`src/rtl/mdu_sequencer_pkg.sv`:
```
// mdu_sequencer_pkg: shared types and constants for the RV32M multiply/divide sequencer
package mdu_sequencer_pkg;
   typedef enum logic [2:0] {MUL, MULH, MULHSU, MULHU, DIV, DIVU, REM, REMU} mdu_op_type;
   typedef enum logic [1:0] {IDLE, BUSY, DONE} mdu_state_type;
   localparam int MDU_ITERATIONS = 32;
endpackage

```
`src/rtl/mdu_sign_fix.sv`:
```
// mdu_sign_fix: conditional two's complement negate, used for operand magnitudes and result sign correction
module mdu_sign_fix #(parameter int W = 32) (
   input  logic [W-1:0] value,
   input  logic         negate,
   output logic [W-1:0] fixed
);
   assign fixed = negate ? -value : value;
endmodule

```
`src/rtl/mdu_sequencer.sv`:
```
// mdu_sequencer: iterative 32-step shift-add multiply / restoring divide for RV32M in the execute stage
import mdu_sequencer_pkg::*;
module mdu_sequencer #(parameter int WIDTH = 32) (
   input  logic             clk,
   input  logic             rst,
   input  logic             start,
   input  logic [2:0]       op,
   input  logic [WIDTH-1:0] left_operand,
   input  logic [WIDTH-1:0] right_operand,
   input  logic             flush,
   output logic             stall,
   output logic             busy,
   output logic             result_valid,
   output logic [WIDTH-1:0] result
);
   mdu_state_type state, state_nxt;
   mdu_op_type op_i, op_q;
   logic [5:0] cnt;
   logic [2*WIDTH-1:0] acc, acc_nxt, prod_fix;
   logic [WIDTH-1:0] opd, a_mag, b_mag, quo_fix, rem_fix, special_val, final_val;
   logic [WIDTH:0] sum, part, diff;
   logic neg_res, neg_a, sa, sb, is_div, div_zero, ovf, special, accept, finish;
   assign op_i = mdu_op_type'(op);
   assign is_div = op[2];
   assign sa = (op_i == MULH) || (op_i == MULHSU) || (is_div && !op[0]);
   assign sb = (op_i == MULH) || (is_div && !op[0]);
   mdu_sign_fix #(WIDTH) u_a_mag (.value(left_operand), .negate(sa && left_operand[WIDTH-1]), .fixed(a_mag));
   mdu_sign_fix #(WIDTH) u_b_mag (.value(right_operand), .negate(sb && right_operand[WIDTH-1]), .fixed(b_mag));
   // divide by zero and signed overflow bypass the loop with a preloaded result
   assign div_zero = is_div && (right_operand == '0);
   assign ovf = is_div && !op[0] && (left_operand == {1'b1, {(WIDTH-1){1'b0}}}) && (&right_operand);
   assign special = div_zero || ovf;
   assign special_val = div_zero ? (op[1] ? left_operand : '1) : (op[1] ? '0 : left_operand);
   assign accept = (state == IDLE) && start && !flush;
   assign finish = (state == BUSY) && (cnt == 6'd1) && !flush;
   always_ff @(posedge clk or posedge rst)
      if (rst) state <= IDLE;
      else state <= state_nxt;
   always_comb begin
      state_nxt = IDLE;
      if (!flush)
         state_nxt = (state == IDLE) ? (start ? (special ? DONE : BUSY) : IDLE) :
                     (state == BUSY) ? ((cnt == 6'd1) ? DONE : BUSY) : IDLE;
   end
   always_comb begin
      stall = !rst && (accept || (state == BUSY));
      busy = state != IDLE;
   end
   // one iteration per cycle; the divide step carries the bit shifted out of the remainder
   always_comb begin
      sum = {1'b0, acc[2*WIDTH-1:WIDTH]} + (acc[0] ? {1'b0, opd} : '0);
      part = acc[2*WIDTH-1:WIDTH-1];
      diff = part - {1'b0, opd};
      acc_nxt = op_q[2] ? (diff[WIDTH] ? {part[WIDTH-1:0], acc[WIDTH-2:0], 1'b0}
                                       : {diff[WIDTH-1:0], acc[WIDTH-2:0], 1'b1})
                        : {sum, acc[WIDTH-1:1]};
   end
   mdu_sign_fix #(2*WIDTH) u_prod_fix (.value(acc_nxt), .negate(neg_res), .fixed(prod_fix));
   mdu_sign_fix #(WIDTH) u_quo_fix (.value(acc_nxt[WIDTH-1:0]), .negate(neg_res), .fixed(quo_fix));
   mdu_sign_fix #(WIDTH) u_rem_fix (.value(acc_nxt[2*WIDTH-1:WIDTH]), .negate(neg_a), .fixed(rem_fix));
   assign final_val = op_q[2] ? (op_q[1] ? rem_fix : quo_fix)
                              : ((op_q == MUL) ? prod_fix[WIDTH-1:0] : prod_fix[2*WIDTH-1:WIDTH]);
   always_ff @(posedge clk or posedge rst)
      if (rst) begin
         cnt <= '0;
         acc <= '0;
         opd <= '0;
         op_q <= MUL;
         neg_res <= 1'b0;
         neg_a <= 1'b0;
         result <= '0;
         result_valid <= 1'b0;
      end else begin
         result_valid <= state_nxt == DONE;
         if (accept) begin
            op_q <= op_i;
            opd <= is_div ? b_mag : a_mag;
            acc <= {{WIDTH{1'b0}}, is_div ? a_mag : b_mag};
            cnt <= 6'(MDU_ITERATIONS);
            neg_res <= (sa && left_operand[WIDTH-1]) ^ (sb && right_operand[WIDTH-1]);
            neg_a <= sa && left_operand[WIDTH-1];
            if (special) result <= special_val;
         end else if (state == BUSY) begin
            acc <= acc_nxt;
            cnt <= cnt - 6'd1;
            if (finish) result <= final_val;
         end
      end
endmodule

```
`config.mk`:
```
export PLATFORM = asap7
export DESIGN_NAME = mdu_sequencer
export DESIGN_NICKNAME = d
export VERILOG_FILES = /design/src/rtl/mdu_sequencer_pkg.sv /design/src/rtl/mdu_sign_fix.sv /design/src/rtl/mdu_sequencer.sv
export SDC_FILE = /design/constraint.sdc
export NUM_CORES = 1
export LEC_CHECK = 0
export BUFFER_PORTS_ARGS = -buffer_cell BUFx4_ASAP7_75t_R
export CAP_MARGIN = 40
export CORE_MARGIN = 1.5
export CORE_UTILIZATION = 40
export CORNER = TC
export CTS_CLUSTER_DIAMETER = 30
export CTS_CLUSTER_SIZE = 20
export DETAILED_ROUTE_END_ITERATION = 10
export GPL_TIMING_DRIVEN = 0
export HOLD_SLACK_MARGIN = 6.0
export PLACE_DENSITY = 0.6
export SLEW_MARGIN = 25
export SYNTH_ARGS = -nofsm -noshare
export SYNTH_HDL_FRONTEND = slang
export SYNTH_SLANG_ARGS = --single-unit
```
`constraint.sdc`:
```
# times in ps, capacitances in fF
create_clock -name clk -period 1810 [get_ports clk]
set_input_delay 90.5 -clock clk [delete_from_list [all_inputs] [get_ports clk]]
set_output_delay 90.5 -clock clk [all_outputs]
set_load 1 [all_outputs]
```
# Word level (Yosys, flattened, before mapping)
# Index checks and enable logic that the tools add are counted.
# op_classes
shifts	0
div_mod_pow	0
n_eq_ne	7
n_reduce_logical	27
multipliers	0
mux	30
n_lt_le_gt_ge	0
add_sub_neg	8
bitwise	1
# ops
operator	count
32-bit 2-to-1 mux	17
64-bit 2-to-1 mux	5
32-bit negator	4
64-bit negator	1
32-bit by 32-bit adder with 33-bit output	1
33-bit by 32-bit subtractor with 33-bit output	1
32-bit == test (second input constant)	1
32-bit logical NOT	1
32-bit AND reduction	1
2-bit 2-to-1 mux	6
6-bit 2-to-1 mux	2
1-bit logical AND	11
6-bit by 1-bit == test with 1-bit output (second input constant)	1
2-bit nonzero test	3
6-bit by 1-bit subtractor with 6-bit output (second input constant)	1
1-bit logical OR	5
3-bit by 1-bit == test with 1-bit output (second input constant)	1
3-bit by 2-bit == test with 1-bit output (second input constant)	1
1-bit logical NOT	3
3-bit logical NOT	1
3-bit AND reduction	1
2-bit by 1-bit == test with 1-bit output (second input constant)	1
2-bit == test (second input constant)	1
2-bit logical NOT	1
2 further kinds	2
# word_totals
latchBits	0
n_memories	0
ff_bits	142
romBits	0
output_inout_bits	35
wordCells	82
input_bits	71
ramBits	0

# Longest topological paths before layout
# Gate-level depths: netlist of run 1.
# logic_depth
ltp_word	10
depth_mapped	24

# Hierarchy
# Synthesis of run 1 repeated with hierarchy kept, for this count alone.
# hier_totals
cells_unflattened	2722
hier_area_um2	325.105
# by_module_without_submodules
mod	n_inst	area_per_inst_um2	cells_each	seq_area_each_um2
mdu_sequencer	1	243.646	2065	53.450
mdu_sign_fix at u_a_mag ...	4	13.297	104	0.000
mdu_sign_fix at u_prod_fix	1	28.271	241	0.000

# Worst setup path before layout of run 1
# Ideal clock, no wire load.
# synth_path
kind	register -> register
startpoint	reg acc[0]
endpoint	reg result[27]
n_path_buf	8
required_ps	1781.5
setup_slack_ps	993.7
period_less_slack_ps	816.3
arrival_time_ps	787.8
setup_time_ps	28.5
path_stages_with_launch	25
path_cell_list	DFFASRHQNx1 > BUFx3 > BUFx3 > BUFx3 > BUFx2 > BUFx2 > BUFx2 > OR2x2 > FAx1 > AND3x1 > AOI22x1 > AO21x1 > AO221x1 > AND3x1 > OA21x2 > OR5x2 > BUFx6f > AND4x1 > AND2x2 > AND4x1 > BUFx3 > AO21x1 > OA211x2 > OA211x2 > AOI22x1
# synth_between
elab_chain_cells	10
word_cells_on_any_way	16
# synth_lines
item	line	text
start, declared	mdu_sequencer.sv:19	logic [2*WIDTH-1:0] acc, acc_nxt, prod_fix;
start signal, assigned	mdu_sequencer.sv:78	acc <= {{WIDTH{1'b0}}, is_div ? a_mag : b_mag};
start signal, assigned	mdu_sequencer.sv:84	acc <= acc_nxt;
32-bit 2-to-1 mux	mdu_sequencer.sv:51	sum = {1'b0, acc[2*WIDTH-1:WIDTH]} + (acc[0] ? {1'b0, opd} : '0);
32-bit by 32-bit adder with 33-bit output	mdu_sequencer.sv:51	
64-bit 2-to-1 mux *	mdu_sequencer.sv:54	acc_nxt = op_q[2] ? (diff[WIDTH] ? {part[WIDTH-1:0], acc[WIDTH-2:0], 1'b0}
64-bit negator / 32-bit negator (equally long branches)	mdu_sign_fix.sv:7	assign fixed = negate ? -value : value;
64-bit 2-to-1 mux / 32-bit 2-to-1 mux (equally long branches)	mdu_sign_fix.sv:7	
32-bit 2-to-1 mux (on tied branches)	mdu_sequencer.sv:62, mdu_sequencer.sv:61	
32-bit 2-to-1 mux *	mdu_sequencer.sv:61	assign final_val = op_q[2] ? (op_q[1] ? rem_fix : quo_fix)
32-bit 2-to-1 mux *	mdu_sequencer.sv:86	if (finish) result <= final_val;
32-bit 2-to-1 mux *	mdu_sequencer.sv:83	end else if (state == BUSY) begin
32-bit 2-to-1 mux *	mdu_sequencer.sv:75	if (accept) begin
end signal, assigned	mdu_sequencer.sv:82	if (special) result <= special_val;
end signal, assigned	mdu_sequencer.sv:86	
end, declared	mdu_sequencer.sv:14	output logic [WIDTH-1:0] result
# Every way passes the cells marked *; elsewhere a longest branch is shown, timed or not. The select of a mux whose other input is x is not followed.
# A chain may end at the register's enable or synchronous reset.

# Worst setup path in the final report of run 1
# Ends and elaborated chain as after synthesis.

==> run summary, run 1 <==
The run finished with clean final reports. The share of synthesized registers carrying an async set or reset came out at 100.0%. In this run the tightest slew margin relative to its limit is approximately two thirds. The share of final-layout standard cells stronger than drive strength 1 came out at between 40% and 50%. The length in cells of the worst reg-to-reg path came out at 23. The via count of the first global-routing pass came to between 20000 and 25000. The area of the multi-input gates is around 230 um^2. The maximum achievable frequency is between 1 and 1.5 GHz. The warning count from the yosys run came out at 1. Port buffering added 104 buffers. The post-route fraction of the period consumed by the critical path is 55.16%. Clock-pin slew was measured on the worst setup and hold paths at between 10 and 15 ps. The element type at the critical path start is a flip-flop. The critical-path maximum fanout is 10.

Setup repair after global routing left no endpoint under its margin. Detailed routing placed a total of 1719 um of wire on M4. The summed instance area of the synthesized netlist came out at roughly 310 um^2. Of all cell types, the one taking the most synthesized area is DFFASRHQNx1_ASAP7_75t_R. The root buffer cell is BUFx8_ASAP7_75t_R. The final weighted congestion in routability-driven placement is between 0.6 and 0.7. The row count is about 100. The data required time of the worst path came out at 1875 ps.

The category of the critical setup timing path is flip-flop to flip-flop. At the pin with the least slew margin, the transition time is 107.2 ps. The power per unit of standard cell area came out at 4518 nW/um^2. The worst reg-to-reg setup slack came out at 812 ps. The top-level I/O count came out at approximately 110. The clock reaches the later pin of the worst-skew pair after approximately 90 ps.

The layout has around 4000 filler cells. The most common flop cell mapped by yosys is DFFASRHQNx1_ASAP7_75t_R. The worst ir drop on vdd came out at approximately 1.3 mV. For this block, the initial DRC count from the detailed router was a little under 900.

The number of antenna diodes is 0. The number of buffers on the longest clock path came out at 2. In this run the number of H-tree levels came out at 4. In this run the critical register-to-register path is captured at result[27]. The worst hold path belongs to the class input port to asynchronous set/reset pin.

Sequential elements use between 10% and 20% of the synthesized area. Hold timing on the final database bottoms out at a slack of between 15 and 20 ps. The routed wire length is roughly 12000 um. The M3 layer wire length in the routed design came out at 5472 um. In the synthesized netlist, the number of instances is about 2600. The count of cell types in the netlist is 61. The overall track demand over capacity in global routing came out at about 14%. A synthesized cell averages 0.1209 um^2. Buffers inserted during clock tree synthesis total 17. The total of hold buffers inserted after clock tree synthesis came out at 0. The worst slack after detailed placement is about 800 ps. The detailed placer's ending HPWL came out at ~9500 um. The shortest period the worst path allows is 998.3 ps. For the worst setup path, the data arrival time is ~1100 ps.

The utilization after layout is between 40 and 50%. Of the post-synthesis cell area, the dominant cell type holds approximately 17%. The combined flip-flop and latch cell area is around 53 um^2. TritonCTS built the clock tree. The area inside the core boundary is roughly 770 um^2. The count of nets left with antenna violations once routing finished came out at 0. The die boundary width came out at between 30 and 40 um. The non-filler instance count after layout came out at 3115. The post-detailed-route wirelength per cell is about 3.7 um. Entering global routing, the biggest net connects 42 pins.

The final global-route overflow total is 0. Clock tree synthesis found a total of approximately 140 sinks. The die covers 956.2 um^2. Relative to the synthesized area, the layout overhead comes to 10.71%.

The number of max-cap violations is 0. The die height is slightly above 30 um. The number of vias after detailed routing is between 20000 and 30000. For the final routed database, the setup TNS stands at 0 ps. The total setup violations reported at the end of the flow came out at 0. The number of max-slew violations in the final report is 0.

The leakage power came out at 275.9 nW. The number of instances resized during post-cts repair is 0. The final design instance area without fill came out at 345.3 um^2. The count of endpoints failing hold in the final timing report came out at 0.

Including well taps, the total number of placed cells is 3083. The M2 routed wirelength after detailed routing is ~4000 um. The first-pass GRT wire length came out at ~16000 um. The net count of the finished layout is 2919. The final worst clock skew came out at about 15 ps. The worst setup path is captured at a flip-flop.

The setup fix buffers added after clock tree synthesis is 0. The cell area after placement came out at approximately 340 um^2. The detailed-route DRC error count came out at 0. The total of flip-flops plus latches after synthesis is approximately 140. Once the floorplan was initialized, standard cells occupied between 40% and 50% of the core.

The worst setup slack after layout came out at between 800 and 900 ps. The worst register-to-register path begins at acc[0]. In the routed layout, each cell is associated on average with a via count of roughly 9.2. In the post-synthesis netlist, the biggest area contributors are DFFASRHQNx1_ASAP7_75t_R, XNOR2x2_ASAP7_75t_R, AO21x1_ASAP7_75t_R. The post-route total power came out at approximately 1.6 mW. The number of optimization iterations in the first detailed-route pass is 4.
-- state kept, by name, summed over array words and instances, names as in the netlist --
register / cells
cnt: 6
op_q: 3
neg_res: 1
neg_a: 1
state: 1
opd: 32
result: 32
acc: 64
result_valid: 1
-- kinds of logic after synthesis --
| group | share of synthesized area [%] |
|---|---|
| adder cells (fa/ha/maj) | 2.908 |
| other | 0.01402 |
| XOR/XNOR | 13.34 |
| AO/OA/AOI/OAI | 31.19 |
| AND/OR/NAND/NOR | 27.22 |
| flip-flops | 17.14 |
| buffers and inverters | 8.195 |
-- cell usage in the layout, fill, tap and decap left out, types with 56 or more instances in the layout --
master,Yosys,routed
OA21x2_ASAP7_75t_R,102,102
TIEHIx1_ASAP7_75t_R,1,141
AOI21x1_ASAP7_75t_R,56,56
OR2x2_ASAP7_75t_R,67,67
AND3x1_ASAP7_75t_R,116,116
OR3x1_ASAP7_75t_R,91,91
DFFASRHQNx1_ASAP7_75t_R,141,141
MAJx2_ASAP7_75t_R,66,66
BUFx4_ASAP7_75t_R,0,104
AO21x1_ASAP7_75t_R,272,272
AND2x2_ASAP7_75t_R,205,205
XNOR2x2_ASAP7_75t_R,174,174
NAND2x1_ASAP7_75t_R,145,145
AND4x1_ASAP7_75t_R,89,89
OA211x2_ASAP7_75t_R,98,98
XOR2x2_ASAP7_75t_R,80,80
NOR2x1_ASAP7_75t_R,85,85
BUFx2_ASAP7_75t_R,163,163
INVx1_ASAP7_75t_R,147,146
-- synthesized netlist by cell type, types with 66 or more instances --
| cell | number |
|---|---|
| AO21x1_ASAP7_75t_R | 272 |
| AND2x2_ASAP7_75t_R | 205 |
| XNOR2x2_ASAP7_75t_R | 174 |
| BUFx2_ASAP7_75t_R | 163 |
| INVx1_ASAP7_75t_R | 147 |
| NAND2x1_ASAP7_75t_R | 145 |
| DFFASRHQNx1_ASAP7_75t_R | 141 |
| AND3x1_ASAP7_75t_R | 116 |
| OA21x2_ASAP7_75t_R | 102 |
| OA211x2_ASAP7_75t_R | 98 |
| OR3x1_ASAP7_75t_R | 91 |
| AND4x1_ASAP7_75t_R | 89 |
| NOR2x1_ASAP7_75t_R | 85 |
| XOR2x2_ASAP7_75t_R | 80 |
| OR2x2_ASAP7_75t_R | 67 |
| MAJx2_ASAP7_75t_R | 66 |
-- where the power goes --
| group | internal [mW] | switching [mW] | total, mW |
|---|---|---|---|
| Combinational | 0.586 | 0.672 | 1.26 |
| Sequential | 0.145 | 0.0330 | 0.178 |
| Clock | 0.0733 | 0.0499 | 0.123 |
-- metal layers --
metal  vias to the layer above  GRT usage, %  part of all wire (%)
M3                        2693         27.56                    47
M2                       16010         31.48                    35
M7                           -             0                     0
M1                        9737             -                     -
M5                          12         2.980                   3.0
M6                           0             0                 0.078
M4                         277         5.814                    15
-- worst max-delay path, cell delays in order (launching register included) --
cell                     delay (ps)
DFFASRHQNx1_ASAP7_75t_R          79
BUFx3_ASAP7_75t_R                44
BUFx3_ASAP7_75t_R                41
BUFx3_ASAP7_75t_R                40
BUFx2_ASAP7_75t_R                51
BUFx2_ASAP7_75t_R                57
BUFx2_ASAP7_75t_R                56
OR2x2_ASAP7_75t_R                39
FAx1_ASAP7_75t_R                 39
AO21x1_ASAP7_75t_R               35
AOI22x1_ASAP7_75t_R              30
AO21x1_ASAP7_75t_R               42
AOI221x1_ASAP7_75t_R             41
AO21x1_ASAP7_75t_R               43
XOR2x2_ASAP7_75t_R               31
NAND2x1_ASAP7_75t_R              14
AND5x1_ASAP7_75t_R               68
AND3x1_ASAP7_75t_R               43
AND4x1_ASAP7_75t_R               34
BUFx3_ASAP7_75t_R                26
NAND2x1_ASAP7_75t_R              15
OA211x2_ASAP7_75t_R              37
OA211x2_ASAP7_75t_R              35
AOI22x1_ASAP7_75t_R              14
-- worst max path at each step --
stage / slack (ps) / from / depth (start not counted) / end
floorplan: 994 / acc[0] / 24 / result[27]
global placement: 821 / acc[0] / 23 / result[31]
detailed placement: 820 / acc[0] / 23 / result[31]
CTS: 819 / acc[0] / 23 / result[31]
global route: 790 / acc[0] / 23 / result[31]
finish: 812 / acc[0] / 23 / result[27]
-- layout make-up --
cell class,count,area share (%)
Buffer,220,5.350
Clock buffer,20,1.714
Clock inverter,12,0.5870
Inverter,157,2.065
Multi-Input combinational cell,2061,67.43
Sequential cell,141,15.48
Tap cell,256,2.162
Tie cell,141,1.786
Timing Repair Buffer,107,3.420
Power figures use the tool's default switching activity.
==> run 2, diff against run 1 <==
--- a/config.mk
+++ b/config.mk
@@ -15,7 +15,7 @@
 export DETAILED_ROUTE_END_ITERATION = 10
 export GPL_TIMING_DRIVEN = 0
 export HOLD_SLACK_MARGIN = 6.0
-export PLACE_DENSITY = 0.6
+export PLACE_DENSITY = 0.62
 export SLEW_MARGIN = 25
 export SYNTH_ARGS = -nofsm -noshare
 export SYNTH_HDL_FRONTEND = slang
==> constraint.sdc (replaced) <==
# times in ps, capacitances in fF
create_clock -name clk -period 890 [get_ports clk]
set_input_delay 44.5 -clock clk [delete_from_list [all_inputs] [get_ports clk]]
set_output_delay 44.5 -clock clk [all_outputs]
set_load 1 [all_outputs]
==> run 2 against run 1 <==
Net effect:
- sequential power increased by 100%
- utilization about the same
- count of clock-buffer cells in the layout down 1
- combinational power grew 100%
- clock skew shrank 5.8 ps
- die area unchanged
- first-iteration DRC count down 1.0%
- wire length down 0.98%
- critical path type unchanged
- critical endpoint is now result[29]
==> run summary, run 2 (same netlist as run 1, synthesis figures left out) <==
STA puts the critical path data required time at roughly 950 ps. The M2 routed wirelength after detailed routing came out at between 3000 and 4000 um. Dividing the detail-routed via count by the number of cells gives 9.344.

The final weighted congestion in routability-driven placement is between 0.6 and 0.7. The clock network power share came out at under 10%. The number of buffers on the longest clock path came out at 2.

The routed wire length came out at between 10000 and 15000 um. The relative contribution of combinational cells to total power is between 80% and 90%. The endpoint of the most critical register-to-register path is result[29].

The final design instance area without fill is approximately 350 um^2. After detailed routing, the average wire length per cell comes to 3.665 um. The area enclosed by the die boundary came out at about 960 um^2. The root buffer cell chosen for the clock tree is BUFx8_ASAP7_75t_R. In this run the critical register-to-register path is launched from acc[0]. The category of the critical setup timing path is flip-flop to flip-flop. The element type at the critical path start is a flip-flop.

The library cells used most frequently in the layout, excluding fill and tap cells, are AO21x1_ASAP7_75t_R, AND2x2_ASAP7_75t_R, XNOR2x2_ASAP7_75t_R. Before CTS, the worst setup slack after placement is -105.6 ps. The via count of the first global-routing pass came out at between 20000 and 25000.

The top-level I/O count came out at 106. The startpoint identified for the worst hold timing path is op[0]. The final global-route overflow total is 0. The count of endpoints failing hold in the final timing report came out at 0. The tree built by TritonCTS fans out to roughly 140 sinks. The worst hold path stage count is 3. The number of levels in the clock H-tree came out at 4. The worst reg-to-reg setup slack is 16 ps. The shortest period the worst path allows came out at ~900 ps. The worst hold path belongs to the class input port to flip-flop. Leaving out fill and tap cells, the most frequent cell in the layout is AO21x1_ASAP7_75t_R. The critical path data arrival time came out at approximately 940 ps.

For this run, the total global-route usage over all layers was measured as 13.71%. In the final timing run, aggregate negative setup slack is 0 ps. Setup repair after global routing left no endpoint under its margin. The area added between synthesis and finish is 10.68%. The length in cells of the worst reg-to-reg path came out at 19. The pin count of the biggest net entering global routing came out at 43. The run finished with clean final reports. The share of total power dissipated in sequential elements is 11.5%. The final net count came out at 2923. The slew of the pin with the lowest slew margin is between 100 and 150 ps. The number of optimization iterations in the first detailed-route pass came out at 5. The number of max-slew violations in the final report was 0.

The element type at the critical path end is a flip-flop. Counting flops per register, the top entry is acc. The number of antenna diodes is 0. The clock-pin slew on the worst setup and hold paths is ~14 ps. Cells fill between 40 and 50% of the core in the end. The floorplan step set the die width to slightly above 30 um. Power comes to approximately 3.2 mW. The final hold slack is between 15 and 20 ps. The M3 layer wire length in the routed design came out at around 5400 um. The post-detailed-route count of antenna-violating nets is 0. The number of vias after detailed routing came out at ~29000. Input and output buffers added on the ports amount to between 100 and 150. The number of flip-flops in the largest register is 64. The clock tree from TritonCTS is built.

The worst max-slew margin expressed relative to the limit came out at 65.15%. The path with the worst hold slack has its endpoint at op_q[0]. Buffers inserted during clock tree synthesis total 17. The cell area after placement is 337.4 um^2. The total setup violations reported at the end of the flow is 0. The detailed-route DRC error count is 0.

The die height is approximately 31 um. The power per unit of standard cell area came out at roughly 9200 nW/um^2. The worst-skew pair later-pin latency is ~90 ps.

The initial utilization of the core area, before any placement, comes to about 41%. The leakage power came out at 276.2 nW. Once placement completed, the tool counted placed cells totaling a little over 3000.

The critical-path maximum fanout is 37. Net switching is 48.40% of the power. The wire length on M4 is 1789 um. The net switching power came out at approximately 1.5 mW. The maximum achievable frequency came out at about 1.1 GHz.

The post-route fraction of the period consumed by the critical path came out at between 90% and 100%. In this run the core area contains roughly 100 standard-cell rows. The area inside the core boundary came out at 767.4 um^2. The number of max-cap violations came out at 0.

The final worst clock skew came out at between 9 and 10 ps. The largest registers in the layout are acc: 64 flops, opd: 32 flops, result: 32 flops. The first-pass GRT wire length is 15790 um. IR analysis of the VDD net gives a maximum drop of approximately 2.6 mV. The share of final-layout standard cells stronger than drive strength 1 is 43.97%.

The first routing iteration left 870 violations. The worst setup slack after layout came out at around 16 ps. Summed over all nets, the half-perimeter wirelength after detailed placement is ~9400 um.

Excluding fillers, the count of instances in the completed layout stands at between 3000 and 4000. The internal portion of the total power is about 1.6 mW.
-- run 2: worst max-delay path by stage --
stage	from	end
after floorplan	acc[0]	result[27]
after global placement	acc[0]	result[31]
after detailed placement	acc[0]	result[31]
after CTS	acc[0]	result[29]
after global routing	acc[0]	result[29]
final	acc[0]	result[29]
-- run 2: power by group through the flow --
stage | combinational (mW) | sequential (mW) | clock [mW]
2_1_floorplan | 2.09 | 0.353 | 0
3_3_place_gp | 2.49 | 0.366 | 0
3_5_place_dp | 2.51 | 0.365 | 0
4_1_cts | 2.51 | 0.361 | 0.246
5_1_grt | 2.61 | 0.367 | 0.253
6_report | 2.56 | 0.362 | 0.245
-- run 2: cell type report --
class / instances / area, um^2
tie cells: 141 / 6.167
fillers: 3990 / 422.2
well taps: 256 / 7.465
clock buffers: 19 / 5.715
plain buffers: 217 / 18.28
clock inverters: 13 / 1.706
repair buffers: 114 / 12.44
flip-flops and latches: 141 / 53.45
inverters: 157 / 7.130
multi-input cells: 2061 / 232.8
-- run 2: layer usage --
metal,up-vias,share of wire [%],GRT usage [%]
M4,347,16,5.838
M3,2929,48,27.32
M2,16120,33,30.26
M7,-,0,0.03473
M6,2,0.0087,0
M1,9743,-,-
M5,6,3.4,3.407
-- run 2: what timing repair did --
action	4_1_cts	5_1_grt
hold buffers	7	0
gates cloned	0	0
endpoints found under the setup margin	26	6
gates resized for setup	1	1
hold endpoints to repair	22	0
setup buffers	0	0
-- run 2: worst max-delay path, stage by stage, from the launching register on --
cell and delay (ps):
DFFASRHQNx1_ASAP7_75t_R 84, BUFx3_ASAP7_75t_R 44, BUFx3_ASAP7_75t_R 43, BUFx4f_ASAP7_75t_R 59, OR2x2_ASAP7_75t_R 43, FAx1_ASAP7_75t_R 39
AO21x1_ASAP7_75t_R 34, AOI22x1_ASAP7_75t_R 28, AO21x1_ASAP7_75t_R 43, AOI221x1_ASAP7_75t_R 39, AO21x1_ASAP7_75t_R 43, XOR2x2_ASAP7_75t_R 32
NAND2x1_ASAP7_75t_R 14, AND5x1_ASAP7_75t_R 70, AND3x1_ASAP7_75t_R 43, AND3x2_ASAP7_75t_R 46, AND5x1_ASAP7_75t_R 44, OR4x1_ASAP7_75t_R 17
OA211x2_ASAP7_75t_R 33, OA22x2_ASAP7_75t_R 25
==> run 3, diff against run 2 <==
--- a/config.mk
+++ b/config.mk
@@ -15,7 +15,7 @@
 export DETAILED_ROUTE_END_ITERATION = 10
 export GPL_TIMING_DRIVEN = 0
 export HOLD_SLACK_MARGIN = 6.0
-export PLACE_DENSITY = 0.62
+export PLACE_DENSITY = 0.6
 export SLEW_MARGIN = 25
 export SYNTH_ARGS = -nofsm -noshare
 export SYNTH_HDL_FRONTEND = slang
==> constraint.sdc (replaced) <==
# times in ps, capacitances in fF
create_clock -name clk -period 1120 [get_ports clk]
set_input_delay 56 -clock clk [delete_from_list [all_inputs] [get_ports clk]]
set_output_delay 56 -clock clk [all_outputs]
set_load 5 [all_outputs]
==> run 3 against run 2 <==
Net effect:
- combinational power fell by 20%
- die area did not move
- sequential share of layout area hardly changed
- critical path type unchanged
==> run summary, run 3 (same netlist as run 1, synthesis figures left out) <==
The final hold slack came out at roughly 14 ps. The worst hold path begins at flush. Of all nets on the critical path, the largest fanout is 10. Counting stages on the worst path, the most repeated cell is BUFx3_ASAP7_75t_R.

The top-level I/O count is about 110. The number of sinks driven by the clock tree came out at 141. The routed wire length came out at ~12000 um.

The count of endpoints failing hold in the final timing report is 0. For this run, the top clock speed supported by timing is between 1 and 1.5 GHz. The critical path startpoint is acc[0]. STA classifies the critical path startpoint as a flip-flop. Counting the fill cells in the layout gives between 3000 and 4000. Global routing consumed, over all layers together, ~14% of the routing resources. The area added between synthesis and finish came out at 10.80%. The clock tree from TritonCTS is built. The run finished with clean final reports. Walking the worst path, the cells encountered are BUFx3 > BUFx3 > BUFx3 > BUFx2 > BUFx2 > BUFx2 > OR2x2 > FAx1 > AO21x1 > AOI22x1 > AO21x1 > AOI221x1 > AO21x1 > XOR2x2 > NAND2x1 > AND5x1 > AND3x1 > AND4x1 > BUFx3 > AO31x2 > XNOR2x2 > AO22x1 > AOI22x1.

The longest clock path from root to sink contains 2 buffers. The post-detailed-route count of antenna-violating nets is 0. The maximum cell stage delay along the critical path is roughly 80 ps. The endpoint of the worst setup timing path is result[31].

The post-route setup TNS is 0 ps. The final net count came out at 2923. The critical path runs through a total of 23 cells. The endpoint of the most critical register-to-register path is result[31]. The worst ir drop on vdd came out at approximately 2.2 mV. The length in cells of the worst reg-to-reg path is 23.

The floorplan step set the die height to ~31 um. The worst-skew pair later-pin latency is about 90 ps. The share of final-layout standard cells stronger than drive strength 1 is 43.97%. The pin count of the biggest net entering global routing came out at 42. The die boundary width came out at ~30 um. The shortest period the worst path allows is 996.8 ps. The library cells used most frequently in the layout, excluding fill and tap cells, are AO21x1_ASAP7_75t_R, AND2x2_ASAP7_75t_R, XNOR2x2_ASAP7_75t_R. The cell with the biggest individual delay on the critical path is DFFASRHQNx1_ASAP7_75t_R.

The data required time of the worst path came out at ~1200 ps. The utilization after layout came out at between 40% and 50%. The number of instances resized during post-cts repair came out at 0. Grouping stages by cell kind, the critical path spends the most delay in buffers and inverters. The final global-route overflow total came out at 0.

The launch point of the worst reg-to-reg path is acc[0]. The worst setup path is of the flip-flop to flip-flop kind. The number of max-slew violations in the final report is 0.

The first-pass GRT wire length came out at 15920 um. The number of max-cap violations is 0. The critical path data arrival time came out at 1061 ps. The slew of the pin with the lowest slew margin is about 110 ps. The largest registers in the layout are acc: 64 flops, opd: 32 flops, result: 32 flops. The area enclosed by the die boundary came out at 956.2 um^2. STA classifies the critical path endpoint as a flip-flop. In this run the register-to-register setup slack is ~120 ps. The detailed-route DRC error count came out at 0.

The worst pin sits at a relative slew slack of between 60% and 70%. The clock-pin slew on the worst setup and hold paths came out at 15 ps. The number of optimization iterations in the first detailed-route pass is 5.

The via count of the first global-routing pass is 23860. The post-route fraction of the period consumed by the critical path came out at 89.00%. For this configuration, the core starts out at a cell density of about two fifths. In this run the worst hold path is classified as input port to flip-flop. The number of vias after detailed routing is between 20000 and 30000. The number of DRC markers after the initial detailed-route iteration is 843. The row count came out at a little over 100.

Leaving out fill and tap cells, the most frequent cell in the layout is AO21x1_ASAP7_75t_R. On the final layout, the worst clock skew is ~11 ps. The cell sitting at the root of the clock tree is a BUFx8_ASAP7_75t_R. More flip-flops sit in one register than any other, and that register is acc. Port buffering added 104 buffers. Overall power consumption after layout is estimated at between 2 and 3 mW.

The number of antenna diodes is 0. The number of levels in the clock H-tree is 4. The total setup violations reported at the end of the flow is 0. The number of buffers and inverters on the critical path is 7. Buffers inserted during clock tree synthesis total 17. The area inside the core boundary is around 770 um^2. Setup repair after global routing left no endpoint under its margin. After detailed routing, the number of vias per cell comes to approximately 9.3. The number of flip-flops in the largest register is between 60 and 70. The power per unit of standard cell area is around 7400 nW/um^2. The leakage power is 276.2 nW.

The detailed placer's ending HPWL came out at 9460 um. The post-detailed-route wirelength per cell came out at roughly 3.7 um. The final weighted congestion in routability-driven placement came out at around 0.67.
[run 3: worst min-delay path by stage]
stage                       endpoint  slack (ps)  cells past startpoint
final                       state[0]          14                      4
after global routing        state[0]          11                      4
after CTS                   state[0]          13                      4
after detailed placement  result[20]          57                      1
after global placement    result[20]          57                      1
after floorplan           result[16]          55                      1
[run 3: layout make-up]
type                    instances  area [um^2]  share of cell area (%)
tie cells                     141        6.167                   1.785
clock inverters                12        2.027                  0.5865
well taps                     256        7.465                   2.160
repair buffers                111        12.10                   3.502
inverters                     157        7.130                   2.063
multi-input cells            2061        232.8                   67.38
clock buffers                  20        5.919                   1.713
flip-flops and latches        141        53.45                   15.47
plain buffers                 220        18.47                   5.346
[run 3: repair_timing]
item,in CTS,in global routing
setup buffers,0,0
hold endpoints to repair,26,0
hold buffers,4,0
[run 3: power breakdown]
part	switching [mW]	leakage, nW	internal (mW)
Clock	0.0811	10.8	0.118
Sequential	0.0535	24.7	0.235
Combinational	1.11	241	0.948
Total	1.25	276	1.30
[run 3: through the flow]
stage / worst slack, ps / cell area, um^2 / cells
floorplan: 303.7 / 318.0 / 2720
global placement: 131.4 / 336.1 / 3080
detailed placement: 130.0 / 337.3 / 3083
CTS: 128.5 / 345.6 / 3119
global route: 99.51 / 345.6 / 3119
finish: 123.2 / 345.6 / 3119
[run 3: worst min-delay path, stage by stage]
cell                 delay [ps]
BUFx2_ASAP7_75t_R            13
BUFx4_ASAP7_75t_R            24
OR3x1_ASAP7_75t_R            16
NAND2x1_ASAP7_75t_R           8
[run 3: per-layer routing]
metal | vias to the layer above | track usage, % | wire [um]
M2 | 16170 | 31.48 | 4018
M7 | - | 0 | 0
M4 | 288 | 5.818 | 1721
M6 | 0 | 0 | 3
M5 | 8 | 2.980 | 364
M3 | 2693 | 27.56 | 5461
M1 | 9744 | - | -
